`src/rtl/micro_seq_pkg.sv`:
```
// Shared encodings for the micro sequencer: opcode prefixes, fill words and FSM states.
package micro_seq_pkg;

   localparam logic [1:0] SEQ_CLASS = 2'b11;

   localparam logic [3:0] OP_JMP  = 4'hC;
   localparam logic [3:0] OP_DJNZ = 4'hD;
   localparam logic [3:0] OP_LDC  = 4'hE;
   localparam logic [3:0] OP_HALT = 4'hF;

   // No register load, OE[7] selects nobody: the datapath bus floats.
   localparam logic [7:0] NOP_WORD  = 8'hC7;
   localparam logic [7:0] HALT_FILL = 8'hF0;

   typedef enum logic [1:0] {
      ST_IDLE,
      ST_RUN,
      ST_DONE
   } state_t;

   function automatic logic is_seq_word(input logic [7:0] w);
      return (w[7:6] == SEQ_CLASS);
   endfunction

endpackage

```
`src/rtl/micro_prog_mem.sv`:
```
// Program store: 2**PC_W x 8 register file, reset-filled with HALT, one write port, async read.
module micro_prog_mem
   import micro_seq_pkg::*;
#(
   parameter int unsigned PC_W = 4
) (
   input  logic            clk,
   input  logic            rst,
   input  logic            we,
   input  logic [PC_W-1:0] waddr,
   input  logic [7:0]      wdata,
   input  logic [PC_W-1:0] raddr,
   output logic [7:0]      rdata
);

   localparam int unsigned DEPTH = 1 << PC_W;

   logic [7:0] mem [DEPTH];

   always_ff @(posedge clk) begin
      if (rst) begin
         mem <= '{default: HALT_FILL};
      end else if (we) begin
         mem[waddr] <= wdata;
      end
   end

   assign rdata = mem[raddr];

endmodule

```
`src/rtl/micro_seq.sv`:
```
// Micro sequencer: fetches one word per cycle, forwards datapath words, executes JMP/DJNZ/LDC/HALT.
module micro_seq
   import micro_seq_pkg::*;
#(
   parameter int unsigned PC_W = 4
) (
   input  logic            clk,
   input  logic            rst,
   input  logic            prog_we,
   input  logic [PC_W-1:0] prog_addr,
   input  logic [7:0]      prog_wdata,
   input  logic            start,
   output logic [7:0]      inst,
   output logic            busy,
   output logic            done,
   output logic [PC_W-1:0] pc
);

   state_t          state;
   logic [3:0]      cnt;
   logic [3:0]      cnt_dec;
   logic [7:0]      word;
   logic [PC_W-1:0] target;
   logic [PC_W-1:0] pc_inc;
   logic            mem_we;

   // Program loads are only accepted while the sequencer is parked.
   assign mem_we  = prog_we && (state == ST_IDLE);
   assign cnt_dec = cnt - 4'd1;
   assign target  = PC_W'(word[3:0]);
   assign pc_inc  = pc + 1'b1;

   micro_prog_mem #(
      .PC_W (PC_W)
   ) u_mem (
      .clk   (clk),
      .rst   (rst),
      .we    (mem_we),
      .waddr (prog_addr),
      .wdata (prog_wdata),
      .raddr (pc),
      .rdata (word)
   );

   always_ff @(posedge clk) begin
      if (rst) begin
         state <= ST_IDLE;
         pc    <= '0;
         cnt   <= '0;
         inst  <= NOP_WORD;
         busy  <= 1'b0;
         done  <= 1'b0;
      end else begin
         inst <= NOP_WORD;
         done <= 1'b0;
         case (state)
            ST_IDLE: begin
               if (start) begin
                  state <= ST_RUN;
                  pc    <= '0;
                  busy  <= 1'b1;
               end
            end
            ST_RUN: begin
               if (!is_seq_word(word)) begin
                  inst <= word;
                  pc   <= pc_inc;
               end else begin
                  case (word[7:4])
                     OP_JMP: begin
                        pc <= target;
                     end
                     OP_DJNZ: begin
                        cnt <= cnt_dec;
                        pc  <= (cnt_dec != 4'd0) ? target : pc_inc;
                     end
                     OP_LDC: begin
                        cnt <= word[3:0];
                        pc  <= pc_inc;
                     end
                     default: begin
                        state <= ST_DONE;
                        busy  <= 1'b0;
                        done  <= 1'b1;
                     end
                  endcase
               end
            end
            ST_DONE: begin
               state <= ST_IDLE;
            end
            default: begin
               state <= ST_IDLE;
               busy  <= 1'b0;
            end
         endcase
      end
   end

endmodule

```
`config.mk`:
```
export PLATFORM = ihp-sg13g2
export DESIGN_NAME = micro_seq
export DESIGN_NICKNAME = d
export VERILOG_FILES = /design/src/rtl/micro_seq_pkg.sv /design/src/rtl/micro_prog_mem.sv /design/src/rtl/micro_seq.sv
export SDC_FILE = /design/constraint.sdc
export NUM_CORES = 1
export LEC_CHECK = 0
export ABC_CLOCK_PERIOD_IN_PS = 2000
export BUFFER_PORTS_ARGS = -buffer_cell sg13g2_buf_2
export CAP_MARGIN = 40
export CELL_PAD_IN_SITES_DETAIL_PLACEMENT = 1
export CELL_PAD_IN_SITES_GLOBAL_PLACEMENT = 2
export CORE_AREA = 24 24 227 230
export DETAILED_ROUTE_END_ITERATION = 10
export DIE_AREA = 0 0 251 254
export GPL_TIMING_DRIVEN = 0
export PLACE_DENSITY = 0.73
export SLEW_MARGIN = 20
export SYNTH_ARGS = -nofsm -noshare
export SYNTH_HDL_FRONTEND = slang
export SYNTH_HIERARCHICAL = 1
export SYNTH_SLANG_ARGS = --single-unit
```
`constraint.sdc`:
```
create_clock -name clk -period 2 [get_ports clk]
set_clock_uncertainty 0.15 [all_clocks]
set_input_delay 0.4 -clock clk [delete_from_list [all_inputs] [get_ports clk]]
set_output_delay 0.4 -clock clk [all_outputs]
set_load 0.02 [all_outputs]
```
`ihp-sg13g2_excerpts/config.mk`:
```
# Some lines of ihp-sg13g2/config.mk
# A value set with ?= is a default, which the design's own settings replace.
export DONT_USE_CELLS += \
sg13g2_lgcp_1 \
sg13g2_sighold \
sg13g2_slgcp_1 \
sg13g2_dfrbp_2
export IO_PLACER_V ?= Metal2
export IO_PLACER_H ?= Metal3
export MIN_ROUTING_LAYER    ?= Metal2
export MAX_ROUTING_LAYER    ?= Metal5
```
`ihp-sg13g2_excerpts/tech.lef`:
```
# Some lines of ihp-sg13g2/lef/sg13g2_tech.lef
LAYER Metal2
  TYPE ROUTING ;
  DIRECTION VERTICAL ;
  PITCH 0.48 ;
  WIDTH 0.20 ;
END Metal2
LAYER Metal3
  TYPE ROUTING ;
  DIRECTION HORIZONTAL ;
  PITCH 0.42 ;
  WIDTH 0.20 ;
END Metal3
LAYER Metal4
  TYPE ROUTING ;
  DIRECTION VERTICAL ;
  PITCH 0.48 ;
  WIDTH 0.20 ;
END Metal4
LAYER Metal5
  TYPE ROUTING ;
  DIRECTION HORIZONTAL ;
  PITCH 0.42 ;
  WIDTH 0.20 ;
END Metal5
# Some lines of ihp-sg13g2/lef/sg13g2_stdcell.lef
SITE CoreSite
  CLASS CORE ;
  SIZE 0.48 BY 3.78 ;
END CoreSite
```
`ihp-sg13g2_excerpts/setRC.tcl`:
```
# Some lines of ihp-sg13g2/setRC.tcl
# Resistance in kohm and capacitance in pF, per um of wire. Final timing uses extracted values instead.
set_layer_rc -layer Metal2 -resistance 2.53519E-03 -capacitance 1.69121E-04
set_layer_rc -layer Metal3 -resistance 1.54329E-03 -capacitance 1.82832E-04
set_layer_rc -layer Metal4 -resistance 6.31424E-04 -capacitance 1.66454E-04
set_layer_rc -layer Metal5 -resistance 6.84051E-04 -capacitance 8.57431E-05
set_wire_rc -signal -resistance 2.07259E-03 -capacitance 1.73072E-04
set_wire_rc -clock -resistance 2.48603E-03 -capacitance 1.44812E-04
```
`ihp-sg13g2_excerpts/cells.lib`:
```
/* Excerpt of the cell library that the flow read, with its values unchanged. Cells: for some kinds
   of gate, the type with the most instances after synthesis of run 1. Some cells of the worst setup
   path after layout of run 1 are included. Delay tables are given for some arcs of that path, cut
   to the rows and columns near its slews and loads. Where several tables fit an arc's edges, the
   slowest sets its delay; tables that set no delay on this path are left out. Further tables are
   examples, with their first few index points only. Everything else is left out. */
/* ihp-sg13g2/lib/sg13g2_stdcell_typ_1p20V_25C.lib */
library (sg13g2_stdcell_typ_1p20V_25C) {
  delay_model : table_lookup;
  capacitive_load_unit (1,pf);
  leakage_power_unit : "1pW";
  time_unit : "1ns";
  voltage_unit : "1V";
  nom_temperature : 25;
  nom_voltage : 1.2;
  operating_conditions (sg13g2_stdcell_typ_1p20V_25C) {
    process : 1;
    temperature : 25;
    voltage : 1.2;
  }
  lu_table_template (TIMING_DELAY_7x7ds1) {
    variable_1 : input_net_transition;
    variable_2 : total_output_net_capacitance;
  }
  power_lut_template (passive_POWER_7x1ds1) {
    variable_1 : input_transition_time;
  }
  cell (sg13g2_a21oi_1) {
    area : 9.072;
    cell_leakage_power : 114.477;
    pin (Y) {
      direction : "output";
      function : "!((A1*A2)+B1)";
    }
    pin (A1) {
      direction : "input";
      capacitance : 0.00301392;
      rise_capacitance : 0.00298592;
      fall_capacitance : 0.00304192;
    }
    pin (A2) {
      direction : "input";
      capacitance : 0.00304949;
      rise_capacitance : 0.00309582;
      fall_capacitance : 0.00300316;
    }
    pin (B1) {
      direction : "input";
      capacitance : 0.00287829;
      rise_capacitance : 0.0029488;
      fall_capacitance : 0.00280779;
    }
  }
  cell (sg13g2_a221oi_1) {
    area : 14.5152;
    pin (Y) {
      direction : "output";
      function : "!((A1*A2)+(B1*B2)+C1)";
      timing () {
        related_pin : "B2";
        timing_sense : negative_unate;
        timing_type : combinational;
        when : "(A1 * !A2 * B1 * !C1)";
        cell_fall (TIMING_DELAY_7x7ds1) {
          index_1 ("0.174, 0.3294, 0.6408");
          index_2 ("0.001, 0.0234");
          values ( \
            "0.100425, 0.214726", \
            "0.129374, 0.268733", \
            "0.1694, 0.353987" \
          );
        }
      }
    }
    pin (A1) {
      direction : "input";
      capacitance : 0.00296655;
      rise_capacitance : 0.00294125;
      fall_capacitance : 0.00299185;
    }
    pin (A2) {
      direction : "input";
      capacitance : 0.00300247;
      rise_capacitance : 0.00305076;
      fall_capacitance : 0.00295419;
    }
    pin (B1) {
      direction : "input";
      capacitance : 0.00292453;
      rise_capacitance : 0.00291621;
      fall_capacitance : 0.00293285;
    }
    pin (B2) {
      direction : "input";
      capacitance : 0.00302059;
      rise_capacitance : 0.00308525;
      fall_capacitance : 0.00295594;
    }
    pin (C1) {
      direction : "input";
      capacitance : 0.0028559;
      rise_capacitance : 0.00293337;
      fall_capacitance : 0.00277843;
    }
  }
  cell (sg13g2_buf_2) {
    area : 9.072;
    pin (X) {
      direction : "output";
      function : "A";
      timing () {
        related_pin : "A";
        timing_sense : positive_unate;
        timing_type : combinational;
        cell_fall (TIMING_DELAY_7x7ds1) {
          index_1 ("0.0186, 0.0966");
          index_2 ("0.001, 0.0468, 0.078");
          values ( \
            "0.0610477, 0.122568, 0.157706", \
            "0.0973287, 0.160149, 0.195372" \
          );
        }
      }
    }
    pin (A) {
      direction : "input";
      capacitance : 0.00261926;
      rise_capacitance : 0.002663;
      fall_capacitance : 0.00257552;
    }
  }
  cell (sg13g2_dfrbpq_1) {
    area : 48.9888;
    cell_leakage_power : 510.516;
    pin (Q) {
      direction : "output";
      function : "IQ";
    }
    pin (CLK) {
      direction : "input";
      capacitance : 0.00276968;
      rise_capacitance : 0.00296935;
      fall_capacitance : 0.00253673;
      internal_power () {
        rise_power (passive_POWER_7x1ds1) {
          index_1 ("0.0186, 0.0966, 0.174");
          values ( \
            "0.0110468, 0.0106605, 0.0106869" \
          );
        }
      }
    }
    pin (D) {
      direction : "input";
      capacitance : 0.00141962;
      rise_capacitance : 0.00140953;
      fall_capacitance : 0.00142972;
    }
    pin (RESET_B) {
      direction : "input";
      capacitance : 0.00508666;
      rise_capacitance : 0.00509659;
      fall_capacitance : 0.00507838;
    }
    ff (IQ,IQN) {
      clear : "RESET_B'";
      clocked_on : "CLK";
      next_state : "D";
    }
  }
  cell (sg13g2_dfrbpq_2) {
    area : 50.8032;
    pin (Q) {
      direction : "output";
      function : "IQ";
      timing () {
        related_pin : "CLK";
        timing_sense : non_unate;
        timing_type : rising_edge;
        cell_rise (TIMING_DELAY_7x7ds1) {
          index_1 ("0.0186, 0.0966");
          index_2 ("0.001, 0.0468");
          values ( \
            "0.167479, 0.239245", \
            "0.205028, 0.276785" \
          );
        }
      }
    }
    pin (CLK) {
      direction : "input";
      capacitance : 0.00277906;
      rise_capacitance : 0.00297907;
      fall_capacitance : 0.00254571;
    }
    pin (D) {
      direction : "input";
      capacitance : 0.00142328;
      rise_capacitance : 0.00141333;
      fall_capacitance : 0.00143324;
    }
    pin (RESET_B) {
      direction : "input";
      capacitance : 0.00513072;
      rise_capacitance : 0.00514108;
      fall_capacitance : 0.00512209;
    }
    ff (IQ,IQN) {
      clear : "RESET_B'";
      clocked_on : "CLK";
      next_state : "D";
    }
  }
  cell (sg13g2_mux4_1) {
    area : 38.1024;
    pin (X) {
      direction : "output";
      function : "(A0*(!S0*!S1))+(A1*(S0*!S1))+(A2*(!S0*S1))+(A3*(S0*S1))";
      timing () {
        related_pin : "S0";
        timing_sense : negative_unate;
        timing_type : combinational;
        when : "(A2 * !A3 * S1)";
        cell_fall (TIMING_DELAY_7x7ds1) {
          index_1 ("0.0186, 0.0966");
          index_2 ("0.001, 0.0234");
          values ( \
            "0.194835, 0.275779", \
            "0.234428, 0.315231" \
          );
        }
      }
    }
    pin (A0) {
      direction : "input";
      capacitance : 0.0027824;
      rise_capacitance : 0.00282588;
      fall_capacitance : 0.00273892;
    }
    pin (A1) {
      direction : "input";
      capacitance : 0.00275974;
      rise_capacitance : 0.00280055;
      fall_capacitance : 0.00271894;
    }
    pin (A2) {
      direction : "input";
      capacitance : 0.00278105;
      rise_capacitance : 0.0028228;
      fall_capacitance : 0.0027393;
    }
    pin (A3) {
      direction : "input";
      capacitance : 0.00284281;
      rise_capacitance : 0.00288339;
      fall_capacitance : 0.00280222;
    }
    pin (S0) {
      direction : "input";
      capacitance : 0.00824878;
      rise_capacitance : 0.00983066;
      fall_capacitance : 0.0066669;
    }
    pin (S1) {
      direction : "input";
      capacitance : 0.00501805;
      rise_capacitance : 0.0050733;
      fall_capacitance : 0.0049628;
    }
  }
  cell (sg13g2_nand2_1) {
    area : 7.2576;
    cell_leakage_power : 81.2456;
    pin (Y) {
      direction : "output";
      function : "!(A*B)";
    }
    pin (A) {
      direction : "input";
      capacitance : 0.00288593;
      rise_capacitance : 0.00292764;
      fall_capacitance : 0.00284422;
    }
    pin (B) {
      direction : "input";
      capacitance : 0.00297812;
      rise_capacitance : 0.00309603;
      fall_capacitance : 0.0028602;
    }
  }
  cell (sg13g2_nand2b_1) {
    area : 9.072;
    pin (Y) {
      direction : "output";
      function : "!(!A_N*B)";
      timing () {
        related_pin : "A_N";
        timing_sense : positive_unate;
        timing_type : combinational;
        cell_fall (TIMING_DELAY_7x7ds1) {
          index_1 ("0.0186, 0.0966");
          index_2 ("0.001, 0.0234");
          values ( \
            "0.0626503, 0.158686", \
            "0.0948581, 0.191487" \
          );
        }
      }
    }
    pin (A_N) {
      direction : "input";
      capacitance : 0.00224218;
      rise_capacitance : 0.0022721;
      fall_capacitance : 0.00221226;
    }
    pin (B) {
      direction : "input";
      capacitance : 0.00302537;
      rise_capacitance : 0.00314371;
      fall_capacitance : 0.00290704;
    }
  }
  cell (sg13g2_or3_1) {
    area : 12.7008;
    pin (X) {
      direction : "output";
      function : "(A+B+C)";
      timing () {
        related_pin : "A";
        timing_sense : positive_unate;
        timing_type : combinational;
        cell_fall (TIMING_DELAY_7x7ds1) {
          index_1 ("0.0186, 0.0966");
          index_2 ("0.001, 0.0234");
          values ( \
            "0.132965, 0.207909", \
            "0.159973, 0.235072" \
          );
        }
      }
    }
    pin (A) {
      direction : "input";
      capacitance : 0.00259423;
      rise_capacitance : 0.00260481;
      fall_capacitance : 0.00258366;
    }
    pin (B) {
      direction : "input";
      capacitance : 0.00252763;
      rise_capacitance : 0.00256438;
      fall_capacitance : 0.00249088;
    }
    pin (C) {
      direction : "input";
      capacitance : 0.00240308;
      rise_capacitance : 0.00249939;
      fall_capacitance : 0.00230678;
    }
  }
}
```
# The excerpt's cells in the synthesized netlist of run 1
# synth_cells_by_type
lib_cell	count	total_area_um2
dfrbpq_1	148	7250.3
nand2_1	112	812.9
a21oi_1	70	635.0
nand2b_1	33	299.4
mux4_1	32	1219.3
a221oi_1	9	130.6
buf_2	7	63.5
or3_1	1	12.7
other types (30)	310	3820.5
all cells	722	14244.2

# Worst setup path after layout of run 1, arc by arc
# Loads are pin plus wire capacitance. Wire resistance can move a delay away from a plain table lookup.
# layout_path_start
kind	register to register
launch_clk_at_ns	0.3712
# layout_path_arcs
lib_cell	arc	edges	input_wire_delay_ns	input_slew_ns	fanout	load_pF	cell_delay_ns
dfrbpq_2	CLK to Q	rise to rise	0.0000	0.0235	2	0.0160	0.1932
buf_8	A to X	rise to rise	0.0002	0.0454	4	0.0408	0.0840
buf_16	A to X	rise to rise	0.0017	0.0336	2	0.0247	0.0678
buf_16	A to X	rise to rise	0.0005	0.0207	4	0.0441	0.0654
mux4_1	S0 to X	rise to fall	0.0006	0.0245	1	0.0113	0.2351
a22oi_1	A2 to Y	fall to rise	0.0002	0.0628	1	0.0199	0.1904
nand2_2	B to Y	rise to fall	0.0006	0.1979	2	0.0067	0.0901
buf_2	A to X	fall to fall	0.0001	0.0514	2	0.0105	0.0892
nand2b_1	A_N to Y	fall to fall	0.0001	0.0295	2	0.0102	0.1066
or3_1	A to X	fall to fall	0.0000	0.0750	4	0.0203	0.2169
a221oi_1	B2 to Y	fall to rise	0.0003	0.0887	1	0.0090	0.2048
a221oi_1	B2 to Y	rise to fall	0.0002	0.1763	1	0.0046	0.1195
# layout_capture
arrival_time_ns	2.0386
required_ns	2.0871
path_slack_ns	0.0485

==> results.md, run 1 <==
- Metal2 wire length: 17.54 mm
- Fillers: 2649
- Starting DRT DRC Count: 279
- PortBufs: 18
- Maximum clock path buffer count: 3
- Synth Area per Inst: 19.73 sq um
- Synthesized cell area: 14240 sq um
- DR WL Metal4: 467 um
- Remaining design rule violation count: 0
- Final setup vio count: 0
- Top cells by area, synth: dfrbpq_1 (51%), mux4_1 (8.6%), mux2_1 (7.9%), nand2_1 (5.7%), a21oi_1 (4.5%)
- Total Routed Length: 31.68 mm
- Vias: 5649
- H-tree Lvls: 5
- Achievable frequency: 512.4 MHz
- Cell taking the most area after synthesis: dfrbpq_1
- DIE WIDTH: 251 um
- Wire per inst: 31.49 um
- Commonest register cell after synthesis: dfrbpq_1
- Antenna violations before repair: 0
- Cells after Synth: 722
- Share of layout cells above drive strength 1: 0.1660
- Max-fanout violation count: 1
- Failing checks: max-fanout violations
- Critical path fanouts, max: 4
- Period utilisation layout: 0.9758
- Initial Util: 0.3510
- Pre-CTS WS: -0.8423 ns
- Pleak: 1462 nW
- RD Place Congestion: 0.4560
- CP Launch Type: flop
- Crit end category: flop
- Pre-Repair DR Iteration Count: 5
- CP Class: reg2reg
- # IOs: 30
- Final core utilization: 0.4413
- Finished layout cell area: 17910 sq um
- Vert. Die Dim: 254 um
- R2r setup slk: 0.05 ns
- Post-route setup slack: 0.04850 ns
- FF/Latch Area: 7254 sq um
- Inserted Clock Buffers: 49
- Run status: finished, violations left
- Tmin final: 1.952 ns
- Largest net degree at the start of global routing: 17
- Pwr Density: 565.5 nW/um^2
- Netlist cell types: 38
- Vias in the first global route: 6202
- WP data required: 2.09 ns
- CTS tree: done
- Setup TNS: 0 ns
- Core area: 40580 sq um
- Skew-Pair Late Insertion Delay: 0.38 ns
- CTS Hold Bufs: 0
- Peak VDD IR: 6.516 mV
- Post-synth top area share: 0.5090
- Root buf cell: buf_8
- Worst slew pin tran: 0.2770 ns
- Total Die Area: 63750 sq um
- Max cap viols: 0
- Min-Delay Path Class: in2reg
- Post-synth top cells: dfrbpq_1 (148), nand2_1 (112), a21oi_1 (70), or2_1 (70), mux2_1 (62)
- CP arrival: 2.04 ns
- Area of the multi-input gates: 6080 sq um
- DP HPWL: 23.76 mm
- CTS Sinks: 148
- Vias per cell: 5.615
- Ant diodes: 0
- RSZ-0062 raised after global routing: true
- Fin nets: 1012
- Post-DRT Antenna Nets: 0
- Global-route wire length before repair: 47.08 mm
- Synthesized flop and latch total: 148
- Final hold violation count: 0
- Relative slew slack: 0.8895
- Final Power: 10.13 mW
- Synth-to-Final Area Change: 25.72%
- YS warnings: 4
- Total track usage: 0.06671
- Row count: 53
- Clock slew seen by the registers of the worst setup and hold paths: 0.03 ns
- Placed cell areas: 15770 sq um
- Tapcells: 0
- Post-synthesis sequential area ratio: 0.5090
- Most frequent cell after synthesis: dfrbpq_1
- Pins Over Slew Limit: 0
- DR WL Metal3: 13.67 mm
- Remaining global-route overflow: 0
-- cell families after synthesis --
logic type / Yosys count / share of synthesized area
and+or+nand+nor: 280 / 0.1715
DFF: 148 / 0.5090
AOI/OAI and AO/OA: 112 / 0.07766
muxes: 96 / 0.1674
buffers and inverters: 80 / 0.06942
xor gates and xnor gates: 4 / 0.004076
other: 2 / 0.001019
-- power by group --
part / internal [mW] / switching (mW) / total [mW]
logic: 1.28 / 1.24 / 2.52
clock network: 2.39 / 1.08 / 3.47
registers: 4.06 / 0.0713 / 4.14
total: 7.74 / 2.39 / 10.1
-- worst max-delay path, cell delays in order (launching register included) --
cell      delay, ns
dfrbpq_2       0.19
buf_8          0.08
buf_16         0.07
buf_16         0.07
mux4_1         0.24
a22oi_1        0.19
nand2_2        0.09
buf_2          0.09
nand2b_1       0.11
or3_1          0.22
a221oi_1       0.20
a221oi_1       0.12
-- cells in the final DEF (no fill, tap or decap), types with 2 or more instances in the layout --
cell | synthesis | routed
tiehi | 2 | 148
nor2b_1 | 3 | 2
o21ai_1 | 13 | 13
mux4_1 | 32 | 32
buf_16 | 1 | 23
buf_4 | 15 | 16
xnor2_1 | 3 | 3
nand2_1 | 112 | 108
nor2_2 | 1 | 2
nor3_2 | 6 | 8
a221oi_1 | 9 | 9
and2_1 | 8 | 8
nor4_2 | 2 | 6
nand2_2 | 2 | 6
buf_8 | 16 | 55
buf_1 | 29 | 66
inv_1 | 11 | 23
mux2_1 | 62 | 62
nand2b_2 | 4 | 4
dfrbpq_2 | 0 | 2
or2_1 | 70 | 70
mux2_2 | 2 | 2
a22oi_1 | 17 | 17
nand2b_1 | 33 | 33
nor2_1 | 15 | 14
dfrbpq_1 | 148 | 146
nand3b_1 | 2 | 2
a21o_1 | 3 | 2
or2_2 | 4 | 4
buf_2 | 7 | 34
nand3_1 | 7 | 7
nor3_1 | 4 | 2
a21oi_1 | 70 | 69
-- repair_timing --
action,4_1_cts,5_1_grt
pin swaps,14,13
setup endpoints to repair,25,15
setup buffers,11,10
gates resized for setup,48,18
-- routing by layer --
layer | vias up | track usage | part of all wire
Metal5 | - | 0 | 0
Metal2 | 2560 | 0.1639 | 0.55
Metal1 | 3054 | - | -
Metal3 | 35 | 0.1067 | 0.43
Metal4 | 0 | 0.001741 | 0.015
-- registers in the layout (all words and copies together), names as in the netlist --
signal     count
inst           8
done           1
pc             4
u_mem/mem    128
state          2
cnt            4
busy           1
-- area by class of cell --
class,count,area share
Sequential cell,148,0.4051
Multi-Input combinational cell,492,0.3395
Clock buffer,49,0.08399
Tie cell,148,0.05998
Buffer,66,0.05745
Timing Repair Buffer,80,0.04701
Clock inverter,12,0.003647
Inverter,11,0.003343
-- stage by stage --
step	cells	hold WS, ns
6_report	1006	0.08054
5_1_grt	1006	0.04821
4_1_cts	999	0.05004
3_5_place_dp	927	0.1422
3_3_place_gp	886	0.1375
2_1_floorplan	868	0.1274
-- worst paths after layout --
| path | start | to | cells past startpoint |
|---|---|---|---|
| worst max-delay path | pc[2] | pc[2] | 11 |
| worst min-delay path | start | busy | 3 |
| worst max register to register | pc[2] | pc[2] | 11 |
| worst min register to register | u_mem/mem[83] | u_mem/mem[83] | 2 |
No activity file was read; power rests on OpenSTA's default activity.
==> run 2: changes to the inputs <==
--- a/config.mk
+++ b/config.mk
@@ -5,7 +5,7 @@
 export SDC_FILE = /design/constraint.sdc
 export NUM_CORES = 1
 export LEC_CHECK = 0
-export ABC_CLOCK_PERIOD_IN_PS = 2000
+export ABC_CLOCK_PERIOD_IN_PS = 1820
 export BUFFER_PORTS_ARGS = -buffer_cell sg13g2_buf_2
 export CAP_MARGIN = 40
 export CELL_PAD_IN_SITES_DETAIL_PLACEMENT = 1
==> constraint.sdc (replaced) <==
create_clock -name clk -period 1.82 [get_ports clk]
set_clock_uncertainty 0.15 [all_clocks]
set_input_delay 0.364 -clock clk [delete_from_list [all_inputs] [get_ports clk]]
set_output_delay 0.364 -clock clk [all_outputs]
set_load 0.02 [all_outputs]
==> run 2 against run 1 <==
  * Cell count rose by 0.89%
  * Via count rose by 3.0%
  * The flow finishes with violations (max-fanout violations, negative setup slack)
  * Critical path depth stayed put
  * First-iteration DRC count shrank 13%
  * Worst setup slack lost 0.15 ns
  * Largest cell class unchanged
  * Fmax increased by 1.4%
  * Global-route usage rose by 0.17 points
==> results.md, run 2 (same netlist as run 1, synthesis figures left out) <==
- CTS tree: done
- DIE WIDTH: 251 um (unchanged)
- Pleak: 1444 nW (-1.2%)
- # IOs: 30 (unchanged)
- Hold_ws: 0.04980 ns (-0.03075 ns)
- Top reg by flops: u_mem/mem
- Vias: 5818 (+3.0%)
- Post-DRT Antenna Nets: 0 (unchanged)
- Fin cells: 1015 (+0.89%)
- DP HPWL: 23.83 mm (+0.31%)
- Run status: finished, violations left
- Maximum clock path buffer count: 3 (unchanged)
- Final setup vio count: 8 (+8)
- RSZ-0062 raised after global routing: true
- Achievable frequency: 519.7 MHz (+1.4%)
- Largest net degree at the start of global routing: 17 (unchanged)
- Pins Over Slew Limit: 0 (unchanged)
- Final hold violation count: 0 (unchanged)
- Fin nets: 1021 (+0.89%)
- Most common cell after layout, fill and taps aside: tiehi
- Biggest regs: u_mem/mem x128, inst x8
- Clock slew seen by the registers of the worst setup and hold paths: 0.03 ns (about the same)
- Root buf cell: buf_8
- Worst slew pin tran: 0.2581 ns (-0.01895 ns)
- Total Routed Length: 32.07 mm (+1.2%)
- Wire per inst: 31.59 um (+0.32%)
- Antenna violations before repair: 0 (unchanged)
- Synth-to-Final Area Change: 26.53%
- CP Launch Type: flop
- Total track usage: 0.06842 (+0.001709)
- Most frequent cells in the layout: tiehi (148), dfrbpq_1 (146), nand2_1 (107)
- Global-route wire length before repair: 48.49 mm (+3.0%)
- Vias in the first global route: 6347 (+2.3%)
- Pwr Density: 626.8 nW/um^2 (+11%)
- WP data required: 1.91 ns (-0.18 ns)
- PortBufs: 18 (unchanged)
- Post-route setup slack: -0.1042 ns (-0.1527 ns)
- Vert. Die Dim: 254 um (unchanged)
- Ant diodes: 0 (unchanged)
- Tmin final: 1.924 ns (-0.02735 ns)
- Max cap viols: 0 (unchanged)
- Crit end category: flop
- Max-fanout violation count: 1 (unchanged)
- Share of layout cells above drive strength 1: 0.1704 (+0.004439)
- Min-Delay Path Class: in2reg
- CTS Sinks: 148 (unchanged)
- Max reg flops: 128 (unchanged)
- Final Power: 11.30 mW (+12%)
- Critical path fanouts, max: 5 (+1)
- Remaining global-route overflow: 0 (unchanged)
- CP arrival: 2.01 ns (-0.03 ns)
- Core area: 40580 sq um (unchanged)
- RD Place Congestion: 0.4629 (+1.5%)
- FF/Latch Area: 7254 sq um (unchanged)
- Tapcells: 0 (unchanged)
- Relative slew slack: 0.8971 (+0.007556)
- Area of the multi-input gates: 6091 sq um (+0.18%)
- Initial Util: 0.3510 (unchanged)
- Vias per cell: 5.732 (+2.1%)
- Failing checks: max-fanout violations, negative setup slack
- Placed cells: 927 (unchanged)
- Period utilisation layout: 1.057 (+0.08148)
- Starting DRT DRC Count: 244 (-13%)
- Peak VDD IR: 9.026 mV (+39%)
- H-tree Lvls: 5 (unchanged)
- Remaining design rule violation count: 0 (unchanged)
- CP Class: reg2reg
- Total Die Area: 63750 sq um (unchanged)
- Inserted Clock Buffers: 49 (unchanged)
- Skew-Pair Late Insertion Delay: 0.37 ns (about the same)
- Fillers: 2687 (+1.4%)
- Pre-Repair DR Iteration Count: 4 (-1)
- Row count: 53 (unchanged)
run 2: cell types whose count changed in the layout (fill, tap and decap cells not counted), sizes merged:
cell and change:
buf +9
run 2: critical path: stages, from the launching register on:
cell      delay (ns)
dfrbpq_2        0.19
buf_8           0.08
buf_8           0.08
buf_16          0.07
buf_2           0.15
mux4_1          0.26
a22oi_1         0.17
nand2_1         0.18
inv_1           0.10
nor4_2          0.05
a221oi_1        0.19
a221oi_1        0.11
run 2: cell type report:
type,instances,area share
Clock inverter,12,0.003624
Timing Repair Buffer,88,0.05325
Inverter,11,0.003322
Buffer,67,0.05637
Tie cell,148,0.05959
Clock buffer,49,0.08345
Multi-Input combinational cell,492,0.3379
Sequential cell,148,0.4025
run 2: metal layers:
layer,routed length [um],share of wire,up-vias,global-route usage
Metal1,-,-,3080,-
Metal3,13740,0.43,57,0.1080
Metal2,17880,0.56,2681,0.1708
Metal4,449,0.014,0,0.0008033
Metal5,0,0,-,0
run 2: stage by stage:
stage          utilization  TNS, ns  setup WS [ns]  area, sq um
4_1_cts             0.4424  -0.8358        -0.1201        17950
6_report            0.4442  -0.6598        -0.1042        18020
3_5_place_dp        0.3900   -13.31        -0.9723        15830
5_1_grt             0.4442   -2.353        -0.2488        18020
2_1_floorplan            -        0        0.05453        15370
3_3_place_gp        0.3827   -6.808        -0.6163        15530
run 2: worst paths after layout:
check | slack (ns) | depth (start not counted) | start | to
hold reg to reg | 0.15 | 2 | u_mem/mem[10] | u_mem/mem[10]
hold / removal | 0.05 | 3 | start | busy
setup reg to reg | -0.10 | 11 | pc[2] | pc[2]
setup / recovery | -0.10 | 11 | pc[2] | pc[2]
run 2: report_power, final:
part,switching [mW],internal (mW)
Clock,1.18,2.62
Combinational,1.43,1.52
Sequential,0.0768,4.47
Total,2.69,8.61
run 2: timing repair:
item,CTS,global route
pin swaps,14,13
setup buffers,23,6
gates resized for setup,55,9
hold buffers,0,0
setup endpoints to repair,41,47
gates cloned,0,0
==> run 3: changes to the inputs <==
--- a/config.mk
+++ b/config.mk
@@ -10,11 +10,13 @@
 export CAP_MARGIN = 40
 export CELL_PAD_IN_SITES_DETAIL_PLACEMENT = 1
 export CELL_PAD_IN_SITES_GLOBAL_PLACEMENT = 2
-export CORE_AREA = 24 24 227 230
+export CORE_AREA = 24 24 286 185
 export DETAILED_ROUTE_END_ITERATION = 10
-export DIE_AREA = 0 0 251 254
+export DIE_AREA = 0 0 310 209
 export GPL_TIMING_DRIVEN = 0
+export HOLD_SLACK_MARGIN = 0.08
 export PLACE_DENSITY = 0.73
+export REMOVE_ABC_BUFFERS = 1
 export SLEW_MARGIN = 20
 export SYNTH_ARGS = -nofsm -noshare
 export SYNTH_HDL_FRONTEND = slang
==> run 3 against run 2 <==
  * The run still ends with max-fanout violations, negative setup slack unresolved
  * Via count down 4.1%
  * Die area up 1.6%
  * Fmax up 1.5%
  * Count of clock-buffer cells in the layout unchanged
  * First-iteration DRC count down 23%
  * Cell count down 1.5%
  * Global-route usage down 0.23 points
  * Clock power up 1%
  * Utilization down 1.1 points
  * Critical endpoint unchanged
  * Highest routed layer unchanged
==> results.md, run 3 (same netlist as run 1, synthesis figures left out) <==
- Run status: finished, violations left
- Failing checks: max-fanout violations, negative setup slack
- Root buf cell: buf_8
- Fin nets: 1006 (-1.5%)
- Pins Over Slew Limit: 0 (unchanged)
- Antenna violations before repair: 0 (unchanged)
- Max-fanout violation count: 1 (unchanged)
- Crit path buf inv count: 4 (-1)
- Row count: 41 (-23%)
- Total Die Area: 64790 sq um (+1.6%)
- Reg2reg start: pc[0]
- Critical Path, Cell by Cell: buf_8 -> buf_16 -> mux4_1 -> a22oi_1 -> nand2_2 -> buf_8 -> nand2b_2 -> or3_1 -> buf_1 -> a221oi_1 -> a221oi_1
- Most common cell after layout, fill and taps aside: tiehi
- Largest net degree at the start of global routing: 17 (unchanged)
- Tapcells: 0 (unchanged)
- Achievable frequency: 527.3 MHz (+1.5%)
- Max reg flops: 128 (unchanged)
- Fin cells: 1000 (-1.5%)
- Total Routed Length: 32.96 mm (+2.8%)
- CP Launch Type: flop
- Peak VDD IR: 11.08 mV (+23%)
- DP HPWL: 24.72 mm (+3.7%)
- PortBufs: 29 (+11)
- Pre-Repair DR Iteration Count: 4 (unchanged)
- Final Power: 11.19 mW (-0.97%)
- RSZ-0062 raised after global routing: true
- Vert. Die Dim: 209 um (-18%)
- Worst Min Path Start: prog_wdata[5]
- Synth-to-Final Area Change: 23.23%
- Pwr Density: 637.4 nW/um^2 (+1.7%)
- Top reg by flops: u_mem/mem
- Post-route setup slack: -0.07656 ns (+0.02760 ns)
- Remaining design rule violation count: 0 (unchanged)
- Core area: 40540 sq um (about the same)
- CP max stage cell: mux4_1
- Min-Delay Path Class: in2reg
- Pleak: 1469 nW (+1.7%)
- Final hold violation count: 0 (unchanged)
- Slowest Stage Delay on Critical Path: 0.23 ns (-0.03 ns)
- Wire per inst: 32.96 um (+4.3%)
- Post-DRT Antenna Nets: 0 (unchanged)
- Total track usage: 0.06610 (-0.002320)
- H-tree Lvls: 5 (unchanged)
- Setup TNS: -0.1463 ns (+0.5135 ns)
- Ant diodes: 0 (unchanged)
- RD Place Congestion: 0.4661 (+0.69%)
- Pre-CTS WS: -0.9235 ns (+0.04885 ns)
- Skew-Pair Late Insertion Delay: 0.37 ns (about the same)
- Clock slew seen by the registers of the worst setup and hold paths: 0.03 ns (about the same)
- Vias in the first global route: 6307 (-0.63%)
- Remaining global-route overflow: 0 (unchanged)
- Most frequent cells in the layout: tiehi (148), dfrbpq_1 (146), nand2_1 (106)
- CP arrival: 1.98 ns (-0.03 ns)
- Biggest regs: u_mem/mem x128, inst x8
- Period utilisation layout: 1.042 (-0.01516)
- Final setup vio count: 4 (-4)
- Worst slew pin tran: 0.2583 ns (+0.0002036 ns)
- Vias per cell: 5.577 (-2.7%)
- CTS tree: done
- Inserted Clock Buffers: 49 (unchanged)
- CTS Sinks: 148 (unchanged)
- Global-route wire length before repair: 48.23 mm (-0.54%)
- Crit end category: flop
- Top delay family on crit path: compound AO/OA/AOI/OAI gates
- CP Class: reg2reg
- Crit. Startpoint: pc[0]
- Starting DRT DRC Count: 188 (-23%)
- Max cap viols: 0 (unchanged)
- Placed cells: 897 (-3.2%)
- Vias: 5577 (-4.1%)
- Initial Util: 0.3514 (about the same)
- Maximum clock path buffer count: 3 (unchanged)
- Tmin final: 1.897 ns (-0.02760 ns)
- WP data required: 1.91 ns (about the same)
- Relative slew slack: 0.8970 (about the same)
- DIE WIDTH: 310 um (+24%)
- # IOs: 30 (unchanged)
- Critical path fanouts, max: 7 (+2)
- Share of layout cells above drive strength 1: 0.1750 (+0.004557)
run 3: final cells by class:
type                            instances  area [sq um]
Clock inverter                         12         65.32
Clock buffer                           49          1504
Tie cell                              148          1074
Fill cell                            2677         22990
Inverter                               11         61.69
Multi-Input combinational cell        492          6102
Sequential cell                       148          7254
Timing Repair Buffer                  140          1493
run 3: metal layers:
| metal | wire length [um] | part of all wire | vias to the layer above | GRT usage |
|---|---|---|---|---|
| Metal5 | 0 | 0 | - | 0 |
| Metal2 | 14520 | 0.44 | 2536 | 0.1253 |
| Metal3 | 18300 | 0.56 | 14 | 0.1369 |
| Metal1 | - | - | 3027 | - |
| Metal4 | 140 | 0.0042 | 0 | 0 |
run 3: repair_timing:
item,in CTS,in global routing
endpoints found under the setup margin,146,107
pin swaps,13,32
hold endpoints to repair,1,0
hold buffers,1,0
gates cloned,0,0
gates resized for setup,60,29
setup buffers,21,21
run 3: per-stage QoR:
stage	util	instance area (sq um)	hold slack (ns)
final	0.4330	17550	0.1391
after global routing	0.4330	17550	0.1186
after CTS	0.4248	17220	0.1129
after detailed placement	0.3734	15140	0.1401
after global placement	0.3611	14640	0.1390
after floorplan	-	14380	0.1207
run 3: final timing paths:
kind	endpoint	slack [ns]	cells past startpoint
worst max-delay path	pc[2]	-0.08	11
worst max register to register	pc[2]	-0.08	11
worst min register to register	u_mem/mem[48]	0.15	2
worst min-delay path	u_mem/mem[93]	0.14	3
run 3: where the power goes:
part | internal, mW | switching (mW)
combinational | 1.39 | 1.39
clock | 2.62 | 1.22
sequential | 4.47 | 0.0907
total | 8.48 | 2.70
run 3: worst min-delay path: cells and delay by family:
kind / cells / cell delay (ns)
multiplexers: 1 / 0.10
buffers and inverters: 1 / 0.08
AND/OR/NAND/NOR: 1 / 0.06
